The PDK used here is ASAP7 with modified .lib files: the timing, capacitance and power values were changed, while the .lef, .gds and wire RC files are unchanged. All results below are for the modified .lib, and differ from what the original PDK gives.

### src/rtl/interrupter_gen.sv
// Interrupter burst generator: tick prescaler, IDLE/ON/OFF period FSM.
// Optional sticky fault latch enabled by INTERRUPTER_FAULT_LATCH_EN.
module interrupter_gen #(
  parameter int TICK_DIV = 500,
  parameter int ON_MAX   = 40
) (
  input  logic       clk,
  input  logic       rst,
  input  logic [7:0] inter_freq,
  input  logic [7:0] inter_duty,
  input  logic       fault,
  output logic       inter_en,
  output logic       period_strb,
  output logic       fault_flag
);

  localparam int PW = $clog2(TICK_DIV);
  localparam logic [PW-1:0] PRE_LAST = PW'(TICK_DIV - 1);
  localparam logic [7:0] ON_CAP = 8'(ON_MAX);

  typedef enum logic [1:0] {
    S_IDLE,
    S_ON,
    S_OFF
  } state_t;

  state_t state_q, state_d;
  logic [PW-1:0] pre_q, pre_d;
  logic [7:0] cnt_q, cnt_d;
  logic [7:0] ps_q, ps_d;
  logic [7:0] ds_q, ds_d;
  logic strb_q, strb_d;
  logic lat_q;

  logic tick;
  logic start;
  logic boundary;
  logic [7:0] freq_m1;
  logic [7:0] duty_cap;
  logic [7:0] duty_clip;

`ifdef INTERRUPTER_FAULT_LATCH_EN
  logic lat_d;
  always_comb begin
    lat_d = lat_q | fault;
  end

  always_ff @(posedge clk) begin
    if (rst) lat_q <= 1'b0;
    else     lat_q <= lat_d;
  end
`else
  assign lat_q = 1'b0;
`endif

  always_comb begin
    tick  = (pre_q == PRE_LAST);
    pre_d = tick ? '0 : pre_q + 1'b1;
  end

  // On-time may never reach the full period, so one tick stays off.
  always_comb begin
    freq_m1   = inter_freq - 8'd1;
    duty_cap  = (inter_duty < ON_CAP) ? inter_duty : ON_CAP;
    duty_clip = (duty_cap < freq_m1) ? duty_cap : freq_m1;
  end

  always_comb begin
    state_d  = state_q;
    cnt_d    = cnt_q;
    ps_d     = ps_q;
    ds_d     = ds_q;
    strb_d   = 1'b0;
    start    = 1'b0;
    boundary = 1'b0;
    if (tick) begin
      unique case (state_q)
        S_IDLE: begin
          start = (inter_freq != 8'd0) && !lat_q;
        end
        S_ON: begin
          cnt_d = cnt_q + 8'd1;
          if (cnt_q == ds_q - 8'd1 || fault)
            state_d = S_OFF;
        end
        S_OFF: begin
          if (cnt_q == ps_q - 8'd1) boundary = 1'b1;
          else cnt_d = cnt_q + 8'd1;
        end
        default: state_d = S_IDLE;
      endcase
    end else if (state_q == S_ON && fault) begin
      state_d = S_OFF;
    end
    if (boundary) begin
      if (inter_freq == 8'd0 || lat_q) begin
        state_d = S_IDLE;
        cnt_d   = 8'd0;
      end else begin
        start = 1'b1;
      end
    end
    if (start) begin
      ps_d    = inter_freq;
      ds_d    = duty_clip;
      cnt_d   = 8'd0;
      strb_d  = 1'b1;
      state_d = (duty_clip != 8'd0 && !fault) ? S_ON : S_OFF;
    end
  end

  always_ff @(posedge clk) begin
    if (rst) begin
      state_q <= S_IDLE;
      pre_q   <= '0;
      cnt_q   <= 8'd0;
      ps_q    <= 8'd0;
      ds_q    <= 8'd0;
      strb_q  <= 1'b0;
    end else begin
      state_q <= state_d;
      pre_q   <= pre_d;
      cnt_q   <= cnt_d;
      ps_q    <= ps_d;
      ds_q    <= ds_d;
      strb_q  <= strb_d;
    end
  end

  assign inter_en    = (state_q == S_ON) && !rst;
  assign period_strb = strb_q && !rst;
  assign fault_flag  = lat_q && !rst;

endmodule

### config.mk
export PLATFORM = asap7
export DESIGN_NAME = interrupter_gen
export DESIGN_NICKNAME = d
export VERILOG_FILES = /design/src/rtl/interrupter_gen.sv
export SDC_FILE = /design/constraint.sdc
export NUM_CORES = 1
export LEC_CHECK = 0
export BUFFER_PORTS_ARGS = -buffer_cell BUFx2_ASAP7_75t_R
export CELL_PAD_IN_SITES_DETAIL_PLACEMENT = 1
export CELL_PAD_IN_SITES_GLOBAL_PLACEMENT = 1
export CORE_AREA = 1 1 10.3 10.5
export CORNER = TC
export CTS_CLUSTER_SIZE = 40
export DETAILED_ROUTE_END_ITERATION = 10
export DIE_AREA = 0 0 11.3 11.5
export PLACE_DENSITY = 0.76
export SYNTH_ARGS = -nofsm -noshare
export SYNTH_HDL_FRONTEND = slang
export SYNTH_SLANG_ARGS = --single-unit
export TC_NLDM_LIB_FILES = /design/modified/asap7sc7p5t_AO_RVT_TT_nldm_211120.lib /design/modified/asap7sc7p5t_INVBUF_RVT_TT_nldm_220122.lib /design/modified/asap7sc7p5t_OA_RVT_TT_nldm_211120.lib /design/modified/asap7sc7p5t_SIMPLE_RVT_TT_nldm_211120.lib /design/modified/asap7sc7p5t_SEQ_RVT_TT_nldm_220123.lib
### constraint.sdc
# times in ps, capacitances in fF
create_clock -name clk -period 500 [get_ports clk]
set_input_delay 0 -clock clk [delete_from_list [all_inputs] [get_ports clk]]
set_output_delay 0 -clock clk [all_outputs]
set_load 2 [all_outputs]
### asap7_excerpts/config.mk
# From asap7/config.mk (excerpt)
# The design's config.mk overrides what is set with ?=.
export DONT_USE_CELLS          = *x1p*_ASAP7* *xp*_ASAP7*
export DONT_USE_CELLS          += SDF* ICG*
export MIN_ROUTING_LAYER       ?= M2
export MIN_CLK_ROUTING_LAYER   ?= M4
export MAX_ROUTING_LAYER       ?= M7
### asap7_excerpts/tech.lef
# From asap7/lef/asap7_tech_1x_201209.lef (excerpt)
LAYER M1
  TYPE ROUTING ;
  DIRECTION VERTICAL ;
  PITCH 0.036 ;
  WIDTH 0.018 ;
END M1
LAYER M2
  TYPE ROUTING ;
  DIRECTION HORIZONTAL ;
  WIDTH 0.018 ;
  PITCH 0.045 0.036 ;
END M2
LAYER M3
  TYPE ROUTING ;
  DIRECTION VERTICAL ;
  PITCH 0.036 ;
  WIDTH 0.018 ;
END M3
LAYER M4
  TYPE ROUTING ;
  DIRECTION HORIZONTAL ;
  PITCH 0.048 ;
  WIDTH 0.024 ;
END M4
LAYER M5
  TYPE ROUTING ;
  DIRECTION VERTICAL ;
  PITCH 0.048 ;
  WIDTH 0.024 ;
END M5
LAYER M6
  TYPE ROUTING ;
  DIRECTION HORIZONTAL ;
  PITCH 0.064 ;
  WIDTH 0.032 ;
END M6
LAYER M7
  TYPE ROUTING ;
  DIRECTION VERTICAL ;
  PITCH 0.064 ;
  WIDTH 0.032 ;
  TYPE ROUTING ;
  DIRECTION VERTICAL ;
END M7
# From asap7/lef/asap7sc7p5t_28_R_1x_220121a.lef (excerpt)
SITE asap7sc7p5t
  CLASS CORE ;
  SIZE 0.054 BY 0.270 ;
END asap7sc7p5t
### asap7_excerpts/setRC.tcl
# From asap7/setRC.tcl (excerpt)
# kohm/um and fF/um, for estimates until the routed wires are extracted.
set_layer_rc -layer M2 -resistance 4.62311E-02 -capacitance 1.84542E-01
set_layer_rc -layer M3 -resistance 3.63251E-02 -capacitance 1.53955E-01
set_layer_rc -layer M4 -resistance 2.03083E-02 -capacitance 1.89434E-01
set_layer_rc -layer M5 -resistance 1.93005E-02 -capacitance 1.71593E-01
set_layer_rc -layer M6 -resistance 1.18619E-02 -capacitance 1.76146E-01
set_layer_rc -layer M7 -resistance 1.25311E-02 -capacitance 1.47030E-01
set_wire_rc -signal -resistance 3.23151E-02 -capacitance 1.73323E-01
set_wire_rc -clock -resistance 5.13971E-02 -capacitance 1.44549E-01
### asap7_excerpts/modified/cells.lib
/* modified .lib (not the original values) */
/* An excerpt, not the whole library; the values are the modified ones that the flow read. Cells:
   for some kinds of gate, the type with the most total area after synthesis of the first run. Some
   cells of the worst setup path after layout of the first run are included. Some of that path's
   arcs have their delay table, with only the index points near the path's slews and loads. Of an
   arc's conditions, only those that set its delay on the path are kept. The other tables are
   samples, cut to their first index points. Units and nominal conditions, the same in each file,
   are given once. Other cells, attributes and tables are omitted. */
/* /design/modified/asap7sc7p5t_AO_RVT_TT_nldm_211120.lib (modified) */
library (asap7sc7p5t_AO_RVT_TT_nldm_211120) {
  delay_model : table_lookup;
  capacitive_load_unit (1,ff);
  leakage_power_unit : "1pW";
  time_unit : "1ps";
  voltage_unit : "1V";
  nom_voltage : 0.7;
  lu_table_template (delay_template_7x7_x1) {
    variable_1 : input_net_transition;
    variable_2 : total_output_net_capacitance;
  }
  cell (AO21x1_ASAP7_75t_R) {
    area : 0.08748;
    leakage_power () {
      value : 186.853;
    }
    pin (Y) {
      direction : output;
      function : "(A1 * A2) + (B)";
      timing () {
        related_pin : "A1";
        timing_sense : positive_unate;
        timing_type : combinational;
        cell_rise (delay_template_7x7_x1) {
          index_1 ("5, 10");
          index_2 ("0.72, 1.44, 2.88");
          values ( \
            "10.4337, 12.4815, 16.2027", \
            "11.127, 13.1738, 16.8916" \
          );
        }
      }
    }
    pin (A1) {
      direction : input;
      capacitance : 0.544905;
    }
    pin (A2) {
      direction : input;
      capacitance : 0.55862;
    }
    pin (B) {
      direction : input;
      capacitance : 0.559322;
    }
  }
}
/* /design/modified/asap7sc7p5t_INVBUF_RVT_TT_nldm_220122.lib (modified) */
library (asap7sc7p5t_INVBUF_RVT_TT_nldm_211120) {
  lu_table_template (delay_template_7x7_x1) {
    variable_1 : input_net_transition;
    variable_2 : total_output_net_capacitance;
  }
  cell (BUFx6f_ASAP7_75t_R) {
    area : 0.1458;
    leakage_power () {
      value : 437.921;
    }
    pin (Y) {
      direction : output;
      function : "A";
      timing () {
        related_pin : "A";
        timing_sense : positive_unate;
        timing_type : combinational;
        cell_rise (delay_template_7x7_x1) {
          index_1 ("5, 10");
          index_2 ("2.88, 5.76, 11.52");
          values ( \
            "9.84156, 11.464, 14.3131", \
            "11.0013, 12.6204, 15.4737" \
          );
        }
      }
    }
    pin (A) {
      direction : input;
      capacitance : 1.11867;
    }
  }
  cell (INVx1_ASAP7_75t_R) {
    area : 0.04374;
    leakage_power () {
      value : 40.927;
    }
    pin (Y) {
      direction : output;
      function : "!A";
      timing () {
        related_pin : "A";
        timing_sense : negative_unate;
        timing_type : combinational;
        cell_fall (delay_template_7x7_x1) {
          index_1 ("10, 20");
          index_2 ("1.44, 2.88");
          values ( \
            "5.48618, 8.01187", \
            "7.22212, 9.93692" \
          );
        }
      }
    }
    pin (A) {
      direction : input;
      capacitance : 0.657124;
    }
  }
}
/* /design/modified/asap7sc7p5t_OA_RVT_TT_nldm_211120.lib (modified) */
library (asap7sc7p5t_OA_RVT_TT_nldm_211120) {
  lu_table_template (delay_template_7x7_x1) {
    variable_1 : input_net_transition;
    variable_2 : total_output_net_capacitance;
  }
  cell (OA21x2_ASAP7_75t_R) {
    area : 0.10206;
    leakage_power () {
      value : 156.483;
    }
    pin (Y) {
      direction : output;
      function : "(A1 * B) + (A2 * B)";
    }
    pin (A1) {
      direction : input;
      capacitance : 0.52695;
    }
    pin (A2) {
      direction : input;
      capacitance : 0.555646;
    }
    pin (B) {
      direction : input;
      capacitance : 0.544021;
    }
  }
  cell (OA22x2_ASAP7_75t_R) {
    area : 0.1458;
    pin (Y) {
      direction : output;
      function : "(A1 * B1) + (A1 * B2) + (A2 * B1) + (A2 * B2)";
      timing () {
        related_pin : "A2";
        timing_sense : positive_unate;
        timing_type : combinational;
        when : "(!A1 * B1 * !B2)";
        cell_fall (delay_template_7x7_x1) {
          index_1 ("10, 20");
          index_2 ("1.44, 2.88");
          values ( \
            "16.1389, 18.401", \
            "18.1193, 20.3743" \
          );
        }
      }
    }
    pin (A1) {
      direction : input;
      capacitance : 0.519873;
    }
    pin (A2) {
      direction : input;
      capacitance : 0.55657;
    }
    pin (B1) {
      direction : input;
      capacitance : 0.475144;
    }
    pin (B2) {
      direction : input;
      capacitance : 0.526926;
    }
  }
}
/* /design/modified/asap7sc7p5t_SIMPLE_RVT_TT_nldm_211120.lib (modified) */
library (asap7sc7p5t_SIMPLE_RVT_TT_nldm_211120) {
  lu_table_template (delay_template_7x7_x1) {
    variable_1 : input_net_transition;
    variable_2 : total_output_net_capacitance;
  }
  power_lut_template (power_template_7x7_x1) {
    variable_1 : input_transition_time;
    variable_2 : total_output_net_capacitance;
  }
  cell (AND3x1_ASAP7_75t_R) {
    area : 0.08748;
    leakage_power () {
      value : 115.874;
    }
    pin (Y) {
      direction : output;
      function : "(A * B * C)";
      internal_power () {
        related_pin : "C";
        rise_power (power_template_7x7_x1) {
          index_1 ("5, 10, 20");
          index_2 ("0.72, 1.44");
          values ( \
            "0.103842, 0.108372", \
            "0.100427, 0.104749", \
            "0.0953928, 0.0993143" \
          );
        }
      }
    }
    pin (A) {
      direction : input;
      capacitance : 0.725399;
    }
    pin (B) {
      direction : input;
      capacitance : 0.680208;
    }
    pin (C) {
      direction : input;
      capacitance : 0.679317;
    }
  }
  cell (AND3x4_ASAP7_75t_R) {
    area : 0.20412;
    pin (Y) {
      direction : output;
      function : "(A * B * C)";
      timing () {
        related_pin : "B";
        timing_sense : positive_unate;
        timing_type : combinational;
        cell_fall (delay_template_7x7_x1) {
          index_1 ("20, 40");
          index_2 ("5.76, 11.52");
          values ( \
            "25.8067, 30.1017", \
            "31.2127, 35.4706" \
          );
        }
      }
    }
    pin (A) {
      direction : input;
      capacitance : 1.22374;
    }
    pin (B) {
      direction : input;
      capacitance : 1.172;
    }
    pin (C) {
      direction : input;
      capacitance : 1.21129;
    }
  }
  cell (AND5x2_ASAP7_75t_R) {
    area : 0.2916;
    pin (Y) {
      direction : output;
      function : "(A * B * C * D * E)";
      timing () {
        related_pin : "C";
        timing_sense : positive_unate;
        timing_type : combinational;
        cell_rise (delay_template_7x7_x1) {
          index_1 ("40, 80, 160");
          index_2 ("5.76, 11.52");
          values ( \
            "41.2701, 51.1138", \
            "45.8415, 55.9046", \
            "52.3651, 62.5181" \
          );
        }
      }
    }
    pin (A) {
      direction : input;
      capacitance : 1.22682;
    }
    pin (B) {
      direction : input;
      capacitance : 1.16723;
    }
    pin (C) {
      direction : input;
      capacitance : 1.20272;
    }
    pin (D) {
      direction : input;
      capacitance : 1.16557;
    }
    pin (E) {
      direction : input;
      capacitance : 1.14997;
    }
  }
  cell (NAND2x1_ASAP7_75t_R) {
    area : 0.08748;
    leakage_power () {
      value : 130.467;
    }
    pin (Y) {
      direction : output;
      function : "(!A) + (!B)";
      timing () {
        related_pin : "A";
        timing_sense : negative_unate;
        timing_type : combinational;
        cell_rise (delay_template_7x7_x1) {
          index_1 ("5, 10, 20");
          index_2 ("0.72, 1.44");
          values ( \
            "5.60363, 7.2043", \
            "6.52995, 8.18316", \
            "8.50538, 10.1274" \
          );
        }
      }
      internal_power () {
        related_pin : "B";
        rise_power (power_template_7x7_x1) {
          index_1 ("5, 10");
          index_2 ("0.72, 1.44, 2.88");
          values ( \
            "0.209407, 0.217737, 0.224483", \
            "0.201168, 0.207695, 0.215244" \
          );
        }
      }
    }
    pin (A) {
      direction : input;
      capacitance : 1.16842;
    }
    pin (B) {
      direction : input;
      capacitance : 1.16859;
    }
  }
  cell (NOR2x1_ASAP7_75t_R) {
    area : 0.08748;
    leakage_power () {
      value : 106.682;
    }
    pin (Y) {
      direction : output;
      function : "(!A * !B)";
      timing () {
        related_pin : "A";
        timing_sense : negative_unate;
        timing_type : combinational;
        cell_rise (delay_template_7x7_x1) {
          index_1 ("5, 10");
          index_2 ("0.72, 1.44, 2.88");
          values ( \
            "6.17244, 8.03836, 11.7142", \
            "7.17242, 9.05307, 12.7481" \
          );
        }
      }
    }
    pin (A) {
      direction : input;
      capacitance : 1.2517;
    }
    pin (B) {
      direction : input;
      capacitance : 1.27147;
    }
  }
  cell (OR3x1_ASAP7_75t_R) {
    area : 0.08748;
    leakage_power () {
      value : 138.301;
    }
    pin (Y) {
      direction : output;
      function : "(A) + (B) + (C)";
      timing () {
        related_pin : "A";
        timing_sense : positive_unate;
        timing_type : combinational;
        cell_fall (delay_template_7x7_x1) {
          index_1 ("5, 10, 20");
          index_2 ("2.88, 5.76, 11.52");
          values ( \
            "21.8738, 28.2448, 40.1175", \
            "22.5074, 28.8945, 40.7456", \
            "24.2772, 30.6688, 42.5407" \
          );
        }
      }
    }
    pin (A) {
      direction : input;
      capacitance : 0.65066;
    }
    pin (B) {
      direction : input;
      capacitance : 0.608368;
    }
    pin (C) {
      direction : input;
      capacitance : 0.608683;
    }
  }
  cell (OR5x1_ASAP7_75t_R) {
    area : 0.11664;
    pin (Y) {
      direction : output;
      function : "(A) + (B) + (C) + (D) + (E)";
      timing () {
        related_pin : "E";
        timing_sense : positive_unate;
        timing_type : combinational;
        cell_fall (delay_template_7x7_x1) {
          index_1 ("5, 10");
          index_2 ("1.44, 2.88");
          values ( \
            "30.9912, 35.4825", \
            "31.6516, 36.1689" \
          );
        }
      }
    }
    pin (A) {
      direction : input;
      capacitance : 0.568327;
    }
    pin (B) {
      direction : input;
      capacitance : 0.516634;
    }
    pin (C) {
      direction : input;
      capacitance : 0.514807;
    }
    pin (D) {
      direction : input;
      capacitance : 0.5155;
    }
    pin (E) {
      direction : input;
      capacitance : 0.556538;
    }
  }
  cell (TIELOx1_ASAP7_75t_R) {
    area : 0.04374;
    leakage_power () {
      value : 2.05293;
    }
    pin (L) {
      direction : output;
      function : "0";
    }
  }
  cell (XNOR2x2_ASAP7_75t_R) {
    area : 0.16038;
    leakage_power () {
      value : 238.902;
    }
    pin (Y) {
      direction : output;
      function : "(A * B) + (!A * !B)";
      timing () {
        related_pin : "A";
        timing_sense : positive_unate;
        timing_type : combinational;
        when : "B";
        cell_rise (delay_template_7x7_x1) {
          index_1 ("5, 10, 20");
          index_2 ("1.44, 2.88, 5.76");
          values ( \
            "21.2269, 24.8092, 30.9613", \
            "22.3461, 25.928, 32.0812", \
            "24.5253, 28.0953, 34.2257" \
          );
        }
      }
    }
    pin (A) {
      direction : input;
      capacitance : 0.797577;
    }
    pin (B) {
      direction : input;
      capacitance : 0.771085;
    }
  }
}
/* /design/modified/asap7sc7p5t_SEQ_RVT_TT_nldm_220123.lib (modified) */
library (asap7sc7p5t_SEQ_RVT_TT_nldm_220123) {
  lu_table_template (delay_template_7x7) {
    variable_1 : input_net_transition;
    variable_2 : total_output_net_capacitance;
  }
  power_lut_template (passive_power_template_7x1) {
    variable_1 : input_transition_time;
  }
  cell (DFFHQNx1_ASAP7_75t_R) {
    area : 0.2916;
    leakage_power () {
      value : 289.469;
    }
    pin (QN) {
      direction : output;
      function : "IQN";
      timing () {
        related_pin : "CLK";
        timing_sense : non_unate;
        timing_type : rising_edge;
        cell_rise (delay_template_7x7) {
          index_1 ("10, 20");
          index_2 ("5.76, 11.52");
          values ( \
            "54.5555, 71.8089", \
            "56.9353, 74.1884" \
          );
        }
      }
    }
    pin (CLK) {
      direction : input;
      capacitance : 0.389284;
      internal_power () {
        when : "(!D * !QN)";
        fall_power (passive_power_template_7x1) {
          index_1 ("5, 10");
          values ( \
            "0.614006, 0.610333" \
          );
        }
      }
    }
    pin (D) {
      direction : input;
      capacitance : 0.458234;
    }
    ff (IQN,IQNN) {
      clocked_on : "CLK";
      next_state : "!D";
    }
  }
}
(results with the modified .lib)
**The excerpt's cells in the synthesized netlist of the first run**

Instances and area:

| cell | count | area of all instances (um^2) |
|---|---|---|
| DFFHQNx1 | 34 | 9.914 |
| AND3x1 | 24 | 2.100 |
| NAND2x1 | 22 | 1.925 |
| OR3x1 | 20 | 1.750 |
| INVx1 | 35 | 1.531 |
| XNOR2x2 | 9 | 1.443 |
| OA21x2 | 14 | 1.429 |
| AO21x1 | 16 | 1.400 |
| BUFx6f | 8 | 1.166 |
| NOR2x1 | 13 | 1.137 |
| OR5x1 | 3 | 0.350 |
| AND5x2 | 1 | 0.292 |
| AND3x4 | 1 | 0.204 |
| OA22x2 | 1 | 0.146 |
| TIELOx1 | 1 | 0.044 |
| other types (25) | 110 | 12.772 |
| all cells | 312 | 37.602 |

**Cell delays on the worst setup path of the routed design of the first run**

Extracted parasitics: loads include the wires, and delays are computed at the effective capacitance, not at the whole load.

- Path type: register -> register
- Clock arrival at the launching flip-flop: 31.9 ps

Arcs:

| cell | timing arc | edges | wire delay to the input (ps) | slew at the input (ps) | fanout | load (fF) | arc delay (ps) |
|---|---|---|---|---|---|---|---|
| DFFHQNx1 | CLK -> QN | rise -> rise | 0.0 | 19.1 | 7 | 6.60 | 59.1 |
| AND5x2 | C -> Y | rise -> rise | 0.3 | 50.9 | 2 | 1.41 | 35.0 |
| INVx1 | A -> Y | rise -> fall | 0.1 | 12.7 | 3 | 2.41 | 7.6 |
| OA22x2 | A2 -> Y | fall -> fall | 0.2 | 10.7 | 1 | 0.60 | 15.0 |
| OR5x1 | E -> Y | fall -> fall | 0.0 | 5.6 | 3 | 2.30 | 33.7 |
| OA21x2 | A2 -> Y | fall -> fall | 0.2 | 17.6 | 3 | 2.11 | 18.0 |
| OR3x1 | A -> Y | fall -> fall | 0.1 | 8.6 | 7 | 7.11 | 31.0 |
| AND3x4 | B -> Y | fall -> fall | 0.4 | 35.4 | 9 | 7.07 | 30.4 |
| AND2x2 | A -> Y | fall -> fall | 1.3 | 15.7 | 1 | 0.71 | 16.7 |

- Arrival time: 281.0 ps
- Required time: 529.8 ps
- Setup slack: 248.8 ps

(results with the modified .lib)
==> results of run 1 <==
flip-flops by register name (all words and copies together) (netlist names):
register / cells
pre_q: 9
cnt_q: 8
ps_q: 8
ds_q: 6
state_q: 2
strb_q: 1
cells in the mapped netlist, types with 7 or more instances:
library cell and count:
DFFHQNx1 34, OR2x2 9, AND4x1 8, OA21x2 14, BUFx2 8, AO22x2 9, AND3x1 24, BUFx6f 8
AO21x1 16, AND2x2 12, XNOR2x2 9, XNOR2x1 7, OR3x1 20, OR4x1 13, INVx1 35, NAND2x1 22
OA211x2 9, NOR2x1 13
path summary, 6_finish.rpt:
kind	cells past startpoint	endpoint	from	slack, ps
worst min register to register	2	ps_q[7]	ps_q[7]	46
worst max-delay path	8	cnt_q[3]	ps_q[2]	249
worst max register to register	8	cnt_q[3]	ps_q[2]	249
worst min-delay path	4	ps_q[3]	inter_freq[3]	2
area by class of cell:
type | count | area, sq um
flip-flops and latches | 34 | 9.91
tie cells | 1 | 0.0437
clock buffers | 8 | 0.816
fillers | 608 | 43.8
inverters | 35 | 1.53
well taps | 68 | 1.98
multi-input cells | 220 | 23.8
repair buffers | 40 | 2.92
power breakdown:
part | leakage (nW) | internal (mW) | switching (mW)
Clock | 1.02 | 0.0349 | 0.0236
Sequential | 9.39 | 0.0868 | 0.000573
Combinational | 35.0 | 0.0141 | 0.0130
routing by layer:
layer | up-vias | share of wire | track usage
M2 | 1516 | 0.43 | 0.160
M7 | - | 0 | 0
M1 | 1122 | - | -
M4 | 6 | 0.054 | 0.0174
M3 | 96 | 0.50 | 0.141
M6 | 0 | 0 | 0
M5 | 0 | 0.013 | 0.0165
logic make-up after synthesis:
group                     Yosys count  synth area share
xor gates and xnor gates           22            0.0965
buffers and inverters              57             0.102
DFF                                34             0.264
other                               1           0.00116
AOI/OAI and AO/OA                  66             0.206
and+or+nand+nor                   132             0.331
through the flow:
stage / hold WS (ps) / util
6_report: 1.79 / 0.484
5_1_grt: 0.579 / 0.484
4_1_cts: 1.10 / 0.484
3_5_place_dp: 13.8 / 0.457
3_3_place_gp: 14.1 / 0.457
2_1_floorplan: 2.56 / -
worst reg2reg max path: cells and delay by family, from the launching register on:
kind	cells	stage delay, ps
simple gates	5	149
compound gates	2	33
buf+inv	1	8
flops	1	59
==> impl_metrics.tcl, run 1 <==
set metrics [dict create \
    ys_warn_count 1 \
    dp.cells 378 \
    worstSetupStartpointType "flop" \
    status "completed" \
    ant_nets 0 \
    yosysTopAreaCell "DFFHQNx1" \
    firstDrtPassIters 4 \
    endpoint_kind "flop" \
    finalSetupViolCount 0 \
    clkSlewWorstSetupHoldPaths_ps 19 \
    synth-seq-area-share 0.264 \
    worst_slack_ps 249 \
    rsz0062_at_grt "no" \
    leakagePower_nw 45.4 \
    routed-wl-m3_um 350 \
    fin_crit_ps 251 \
    synth-async-reset-ratio 0 \
    synthesis.nets 331 \
    crit_path_cell_trace "AND5x2 -> INVx1 -> OA22x2 -> OR5x1 -> OA21x2 -> OR3x1 -> AND3x4 -> AND2x2" \
    ctsHoldBuffers 20 \
    gr-usage-all-layers 0.0690 \
    post-route-period-util 0.502 \
    num_rows 34 \
    final_area_sq_um 41.0 \
    syn_inst 312 \
    die_x_um 11.3 \
    grt_overflow 0 \
    drt-initial-drc-count 40 \
    clockBufferDepth 2 \
    cpPeakStageDelay_ps 59 \
    finalClockSkew_ps 3.02 \
    tightest_slew_ps 55.0 \
    cap_violations 0 \
    finalNonFillerCells 406 \
    io_pins 22 \
    crit_path_max_fanout 9 \
    syn_to_final_growth_pct 9.07 \
    post_dp_cell_area_sq_um 38.7 \
    dp_hpwl_um 563 \
    hp-class "input pin to flop" \
    initial_core_util 0.444 \
    vias 2740 \
    clock.fmax_ghz 3.98 \
    wl_m4_um 38 \
    final_nets 356 \
    hold_viol 0 \
    clk_latency_ps 32 \
    cts_root_buf "BUFx2" \
    gp_congestion 0.540 \
    wirelength_um 704 \
    ctsResizeCount 0 \
    dp_slack_ps 253 \
    slew_headroom 0.828 \
    wl_m2_um 305 \
    crit_required_ps 530 \
    synthFlopType "DFFHQNx1" \
    max-vdd-ir-drop_v 0.000956 \
    crit_type "flop to flop" \
    core-area_sq_um 84.8 \
    critPathBufInv 1 \
    crit_slowest_cell "DFFHQNx1" \
    power_mw 0.173 \
    synth.area.top_cells "DFFHQNx1, AND3x1, NAND2x1, OR3x1, INVx1" \
    final_common_cell "BUFx2" \
    grt_first_pass_wirelength_um 1190 \
    report.final.slew_viol_count 0 \
    die_h_um 11.5 \
    mostFrequentLayoutCells "BUFx2, INVx1, DFFHQNx1, AND3x1, NAND2x1" \
    n_antenna_cell 0 \
    cp_top_family "simple AND/OR/NAND/NOR gates" \
    wire_per_inst_um 1.73 \
    yosys_register_bits 34 \
    grt_max_degree 14 \
    drc 0 \
    avgSynthCellArea_sq_um 0.121 \
    cp.arrival_ps 281 \
    synth_top_area_frac 0.264 \
    port_buffers 20 \
    cts_tree "done" \
    post-cts-setup-buffer-count 0 \
    syn_area_sq_um 37.6 \
    setup_tns_ps 0 \
    cts_buffers 5 \
    cellPowerDensity_nw_per_um2 4220 \
    drive_gt1_frac 0.373 \
    die_area_sq_um 130 \
    h-tree-depth 2 \
    cts_num_sinks 34 \
    grt_pass1_vias 2715 \
    post_drt_via_cell_ratio 6.75 \
    ys_types 40 \
]
Power figures use the tool's default switching activity.
==> run 2, diff against run 1 <==
--- a/config.mk
+++ b/config.mk
@@ -5,14 +5,15 @@
 export SDC_FILE = /design/constraint.sdc
 export NUM_CORES = 1
 export LEC_CHECK = 0
+export ABC_AREA = 1
 export BUFFER_PORTS_ARGS = -buffer_cell BUFx2_ASAP7_75t_R
 export CELL_PAD_IN_SITES_DETAIL_PLACEMENT = 1
 export CELL_PAD_IN_SITES_GLOBAL_PLACEMENT = 1
-export CORE_AREA = 1 1 10.3 10.5
+export CORE_AREA = 1 1 11 11.2
 export CORNER = TC
 export CTS_CLUSTER_SIZE = 40
 export DETAILED_ROUTE_END_ITERATION = 10
-export DIE_AREA = 0 0 11.3 11.5
+export DIE_AREA = 0 0 12 12.2
 export PLACE_DENSITY = 0.76
 export SYNTH_ARGS = -nofsm -noshare
 export SYNTH_HDL_FRONTEND = slang
==> constraint.sdc (replaced) <==
# times in ps, capacitances in fF
create_clock -name clk -period 217 [get_ports clk]
set_input_delay 0 -clock clk [delete_from_list [all_inputs] [get_ports clk]]
set_output_delay 0 -clock clk [all_outputs]
set_load 2 [all_outputs]
(results with the modified .lib)
==> run 2 against run 1 <==
Effect of this change: non-clock buffer count increased by 26; wire length increased by 12%; largest power group unchanged; setup slack got worse by 240 ps; sequential share of layout area decreased by 4.2 points; first-iteration DRC count increased by 35%; die area increased by 13%; largest cell class unchanged; worst hold slack got worse by 0.97 ps.
==> impl_metrics.tcl, run 2 <==
set metrics [dict create \
    avgSynthCellArea_sq_um 0.115 \
    cap_violations 0 \
    drive_gt1_frac 0.315 \
    clkSlewWorstSetupHoldPaths_ps 20 \
    rsz0062_at_grt "yes" \
    cellPowerDensity_nw_per_um2 8620 \
    synth.area.top_cells "DFFHQNx1, NAND2x1, OAI21x1, INVx1, NOR2x1" \
    finalSetupViolCount 0 \
    r2r_cells 13 \
    wire_per_inst_um 1.56 \
    synthesis.nets 385 \
    reg2reg_to "cnt_q[0]" \
    io_pins 22 \
    yosysTopAreaCell "DFFHQNx1" \
    ant_nets 0 \
    ys_warn_count 1 \
    clock.fmax_ghz 4.70 \
    wirelength_um 790 \
    hold_viol 0 \
    post-route-period-util 0.980 \
    crit_required_ps 240 \
    max-vdd-ir-drop_v 0.00301 \
    vias 2984 \
    synth_comb_area_leader "simple AND/OR/NAND/NOR gates" \
    hold_path_depth 3 \
    gr-usage-all-layers 0.0677 \
    syn_area_sq_um 41.9 \
    post_drt_via_cell_ratio 5.90 \
    syn_inst 366 \
    synthFlopType "DFFHQNx1" \
    endpoint_kind "flop" \
    largest_reg_flops 9 \
    clockBufferDepth 2 \
    port_buffers 20 \
    leakagePower_nw 53.9 \
    syn_to_final_growth_pct 18.2 \
    final_nets 450 \
    synth-adder-area-share 0.00313 \
    wl_m4_um 35 \
    synth_top_area_frac 0.237 \
    core-area_sq_um 99.3 \
    holdCritStartpoint "inter_freq[4]" \
    drt-initial-drc-count 54 \
    crit_type "flop to flop" \
    min_delay_worst_endpoint "ps_q[4]" \
    die_x_um 12 \
    synth_most_common_cell "NAND2x1" \
    num_rows 37 \
    yosys_register_bits 34 \
    synth-seq-area-share 0.237 \
    cts_num_sinks 34 \
    grt_overflow 0 \
    clk_latency_ps 33 \
    setup_tns_ps 0 \
    synth_compound_area_frac 0.236 \
    dp_hpwl_um 653 \
    gp_congestion 0.541 \
    status "completed" \
    die_area_sq_um 146 \
    final_common_cell "NAND2x1" \
    initial_core_util 0.422 \
    ys_types 37 \
    tightest_slew_ps 54.3 \
    h-tree-depth 2 \
    cts_tree "done" \
    drc 0 \
    yosys-top-cells-count "NAND2x1, INVx1, DFFHQNx1" \
    synth-async-reset-ratio 0 \
    cts_root_buf "BUFx2" \
    synthXorXnorAreaFrac 0.0463 \
    mostFrequentLayoutCells "NAND2x1, INVx1, BUFx2, DFFHQNx1, NOR2x1" \
    fin_crit_ps 213 \
    firstDrtPassIters 4 \
    grt_first_pass_wirelength_um 1310 \
    worstSetupStartpointType "flop" \
    routed-wl-m3_um 447 \
    post_dp_cell_area_sq_um 45.7 \
    final_area_sq_um 49.6 \
    wl_m2_um 292 \
    die_h_um 12.2 \
    grt_pass1_vias 3023 \
    hp-class "input pin to flop" \
    cts_buffers 5 \
    grt_max_degree 12 \
    yosys.area_share.simple 0.373 \
    crit_path_max_fanout 6 \
    rr_startpoint "ps_q[0]" \
    report.final.slew_viol_count 0 \
    rrSetupSlack_ps 4 \
    cp.arrival_ps 235 \
    slew_headroom 0.830 \
    n_antenna_cell 0 \
    reg_top3 "pre_q x9, cnt_q x8, ps_q x8" \
    regMostFlops "pre_q" \
    finalClockSkew_ps 3.23 \
]
-- run 2: cell types whose count changed after synthesis, moves of 14 or more --
cell     delta
INVx1      +28
NAND2x1    +42
NOR2x1     +14
OAI21x1    +19
NAND3x1    +14
AOI21x1    +14
-- run 2: cell type report --
cell class / count / area, sq um
well taps: 74 / 2.16
repair buffers: 66 / 5.35
multi-input cells: 248 / 27.7
inverters: 74 / 3.50
tie cells: 1 / 0.0437
repair inverters: 1 / 0.0583
flip-flops and latches: 34 / 9.91
fillers: 730 / 49.7
clock buffers: 8 / 0.816
-- run 2: critical path, cell delays in order, from the launching register on --
cell,delay [ps]
DFFHQNx1,48
INVx3,6
OR4x2,35
INVx3,7
NAND2x2,6
AO21x1,14
NAND2x1,7
NOR2x1,9
NAND2x2,10
OAI21x1,9
AOI21x1,16
NAND2x2,11
BUFx3,14
NOR2x1,7
-- run 2: worst max path at each step --
stage | to | cells past startpoint | slack (ps) | start
after floorplan | cnt_q[3] | 14 | 6 | ps_q[0]
after global placement | state_q[0] | 13 | 9 | ps_q[0]
after detailed placement | ps_q[0] | 12 | 5 | ps_q[0]
after CTS | ds_q[3] | 12 | 2 | ps_q[0]
after global routing | cnt_q[3] | 14 | -3 | ps_q[0]
final | cnt_q[0] | 13 | 4 | ps_q[0]
-- run 2: logic make-up after synthesis --
group | after synthesis
DFF | 34
and+or+nand+nor | 154
adders and majority gates | 1
xor gates and xnor gates | 12
AOI/OAI and AO/OA | 81
other | 1
buffers and inverters | 83
-- run 2: metal layers --
layer,part of all wire,track usage,up-vias
M7,0,0,-
M5,0.018,0.0157,0
M1,-,-,1294
M3,0.57,0.161,68
M2,0.37,0.132,1609
M6,0,0,0
M4,0.044,0.0144,13
-- run 2: metrics by stage --
stage | power, mW | cells | setup slack, ps | util | hold WS [ps]
2_1_floorplan | 0.273 | 366 | 5.71 | - | -4.77
3_3_place_gp | 0.287 | 463 | 8.72 | 0.461 | 10.9
3_5_place_dp | 0.288 | 463 | 4.83 | 0.461 | 11.0
4_1_cts | 0.426 | 494 | 2.16 | 0.486 | 0.163
5_1_grt | 0.438 | 506 | -3.15 | 0.499 | 0.358
6_report | 0.427 | 506 | 4.27 | 0.499 | 0.821
-- run 2: timing repair --
action | CTS | global route
endpoints found under the hold margin | 20 | 1
setup buffers | 0 | 9
setup endpoints to repair | 0 | 14
resized for setup | 0 | 6
hold buffers | 23 | 2
-- run 2: report_power, final --
| group | internal, mW | switching [mW] | leakage [nW] |
|---|---|---|---|
| Clock | 0.0805 | 0.0544 | 1.02 |
| Combinational | 0.0371 | 0.0531 | 43.5 |
| Sequential | 0.200 | 0.00168 | 9.40 |
==> run 3, diff against run 2 <==
--- a/config.mk
+++ b/config.mk
@@ -9,11 +9,11 @@
 export BUFFER_PORTS_ARGS = -buffer_cell BUFx2_ASAP7_75t_R
 export CELL_PAD_IN_SITES_DETAIL_PLACEMENT = 1
 export CELL_PAD_IN_SITES_GLOBAL_PLACEMENT = 1
-export CORE_AREA = 1 1 11 11.2
+export CORE_AREA = 2 2 12 12.2
 export CORNER = TC
 export CTS_CLUSTER_SIZE = 40
 export DETAILED_ROUTE_END_ITERATION = 10
-export DIE_AREA = 0 0 12 12.2
+export DIE_AREA = 0 0 14 14.2
 export PLACE_DENSITY = 0.76
 export SYNTH_ARGS = -nofsm -noshare
 export SYNTH_HDL_FRONTEND = slang
(results with the modified .lib)
==> run 3 against run 2 <==
Effect of this change: critical path depth is 1 higher; final cell count fell by 0.59%; count of clock-buffer cells in the layout stayed put; die area up 36%; total power barely moved; clock skew is 0.53 ps higher; flip-flop and latch count is the same; register-to-register slack is essentially flat; setup slack got worse by 0.91 ps; fmax decreased by 0.43%; sequential share of layout area up 0.12 points; critical path type unchanged.
==> impl_metrics.tcl, run 3 (same netlist as run 2, synthesis figures left out) <==
set metrics [dict create \
    status "completed" \
    crit_required_ps 240 \
    grt_pass1_vias 3129 \
    clk_latency_ps 33 \
    worst_slack_ps 3.36 \
    gp_congestion 0.559 \
    core-area_sq_um 99.3 \
    gr-usage-all-layers 0.0538 \
    power.switching_mw 0.110 \
    hp-class "input pin to flop" \
    grt_max_degree 12 \
    multi_input_area_sq_um 27.7 \
    die_area_sq_um 199 \
    cap_violations 0 \
    slew_headroom 0.829 \
    grt_first_pass_wirelength_um 1400 \
    finalClockSkew_ps 3.76 \
    clock.fmax_ghz 4.68 \
    die_x_um 14 \
    worstSetupStartpointType "flop" \
    utilization 0.496 \
    switching_share 0.257 \
    regMostFlops "pre_q" \
    intPower_mw 0.317 \
    wirelength_um 848 \
    firstDrtPassIters 4 \
    die_h_um 14.2 \
    fin_crit_ps 214 \
    io_pins 22 \
    dp_hpwl_um 703 \
    largest_reg_flops 9 \
    fillCellCount 746 \
    grt_overflow 0 \
    cp.arrival_ps 236 \
    drc 0 \
    cts_root_buf "BUFx2" \
    finalSetupViolCount 0 \
    post_drt_via_cell_ratio 5.91 \
    final_nets 447 \
    vias 2975 \
    cts_buffers 5 \
    hold_slack_ps 1.31 \
    power_mw 0.428 \
    drt-initial-drc-count 44 \
    rsz0062_at_grt "yes" \
    endpoint_kind "flop" \
    clkSlewWorstSetupHoldPaths_ps 20 \
    mostFrequentLayoutCells "NAND2x1, INVx1, BUFx2, DFFHQNx1, NOR2x1" \
    crit_path_max_fanout 6 \
    pwr-share-comb 0.211 \
    max-vdd-ir-drop_v 0.00291 \
    cellPowerDensity_nw_per_um2 8680 \
    initial_core_util 0.422 \
    cts_num_sinks 34 \
    clockBufferDepth 2 \
    h-tree-depth 2 \
    reg_top3 "pre_q x9, cnt_q x8, ps_q x8" \
    tightest_slew_ps 54.7 \
    wire_per_inst_um 1.69 \
    syn_to_final_growth_pct 17.5 \
    post-route-period-util 0.985 \
    power_frac_clock 0.316 \
    drive_gt1_frac 0.310 \
    num_rows 37 \
    port_buffers 20 \
    dp_slack_ps 4.56 \
    leakagePower_nw 53.3 \
    cts_tree "done" \
    seq_power_share 0.473 \
    crit_type "flop to flop" \
    hold_viol 0 \
    n_antenna_cell 0 \
    final_common_cell "NAND2x1" \
    seqCellArea_sq_um 9.91 \
    report.final.slew_viol_count 0 \
    ant_nets 0 \
]
[run 3: path summary, 6_finish.rpt]
kind / startpoint / endpoint / slack (ps) / cells past startpoint
hold / removal: inter_duty[7] / ds_q[4] / 1 / 5
setup reg to reg: ps_q[0] / cnt_q[3] / 3 / 14
setup / recovery: ps_q[0] / cnt_q[3] / 3 / 14
hold reg to reg: ps_q[7] / ps_q[7] / 36 / 1
[run 3: per-layer routing]
| metal | vias to the layer above | track usage | wire, um |
|---|---|---|---|
| M3 | 49 | 0.126 | 469 |
| M1 | 1289 | - | - |
| M5 | 0 | 0.0179 | 29 |
| M4 | 14 | 0.0149 | 37 |
| M6 | 0 | 0 | 0 |
| M7 | - | 0 | 0 |
| M2 | 1623 | 0.0990 | 313 |
[run 3: repair_timing]
action,CTS,global route
setup buffers,0,8
resized for setup,0,5
endpoints found under the hold margin,20,1
hold buffers,24,1
setup endpoints to repair,0,16
[run 3: cell type report]
class	instances	share of cell area
Clock buffer	8	0.0166
Timing Repair Buffer	64	0.104
Tap cell	74	0.0438
Multi-Input combinational cell	248	0.563
Sequential cell	34	0.201
Tie cell	1	0.000888
Inverter	74	0.0710
[run 3: power groups by stage]
| stage | clock network, mW | logic [mW] | registers (mW) |
|---|---|---|---|
| CTS | 0.136 | 0.0876 | 0.202 |
| global placement | 0 | 0.0777 | 0.210 |
| detailed placement | 0 | 0.0789 | 0.210 |
| finish | 0.135 | 0.0902 | 0.202 |
| floorplan | 0 | 0.0628 | 0.210 |
| global route | 0.143 | 0.0941 | 0.202 |
[run 3: per-stage QoR]
| step | area [sq um] | TNS [ps] | instances |
|---|---|---|---|
| final | 49.3 | 0 | 503 |
| after CTS | 48.2 | 0 | 494 |
| after floorplan | 41.9 | 0 | 366 |
| after global placement | 45.6 | 0 | 462 |
| after detailed placement | 45.6 | 0 | 462 |
| after global routing | 49.3 | -65.9 | 503 |
[run 3: worst max-delay path: stages (launching register included)]
cell and delay (ps):
DFFHQNx1 48, INVx3 7, OR4x2 35, BUFx3 15, NAND3x1 7, NAND2x1 6
NAND2x1 7, NOR2x1 9, NAND2x2 10, OAI21x1 8, AOI21x1 16, NAND2x2 12
INVx4 6, OAI21x1 6, AOI21x1 6
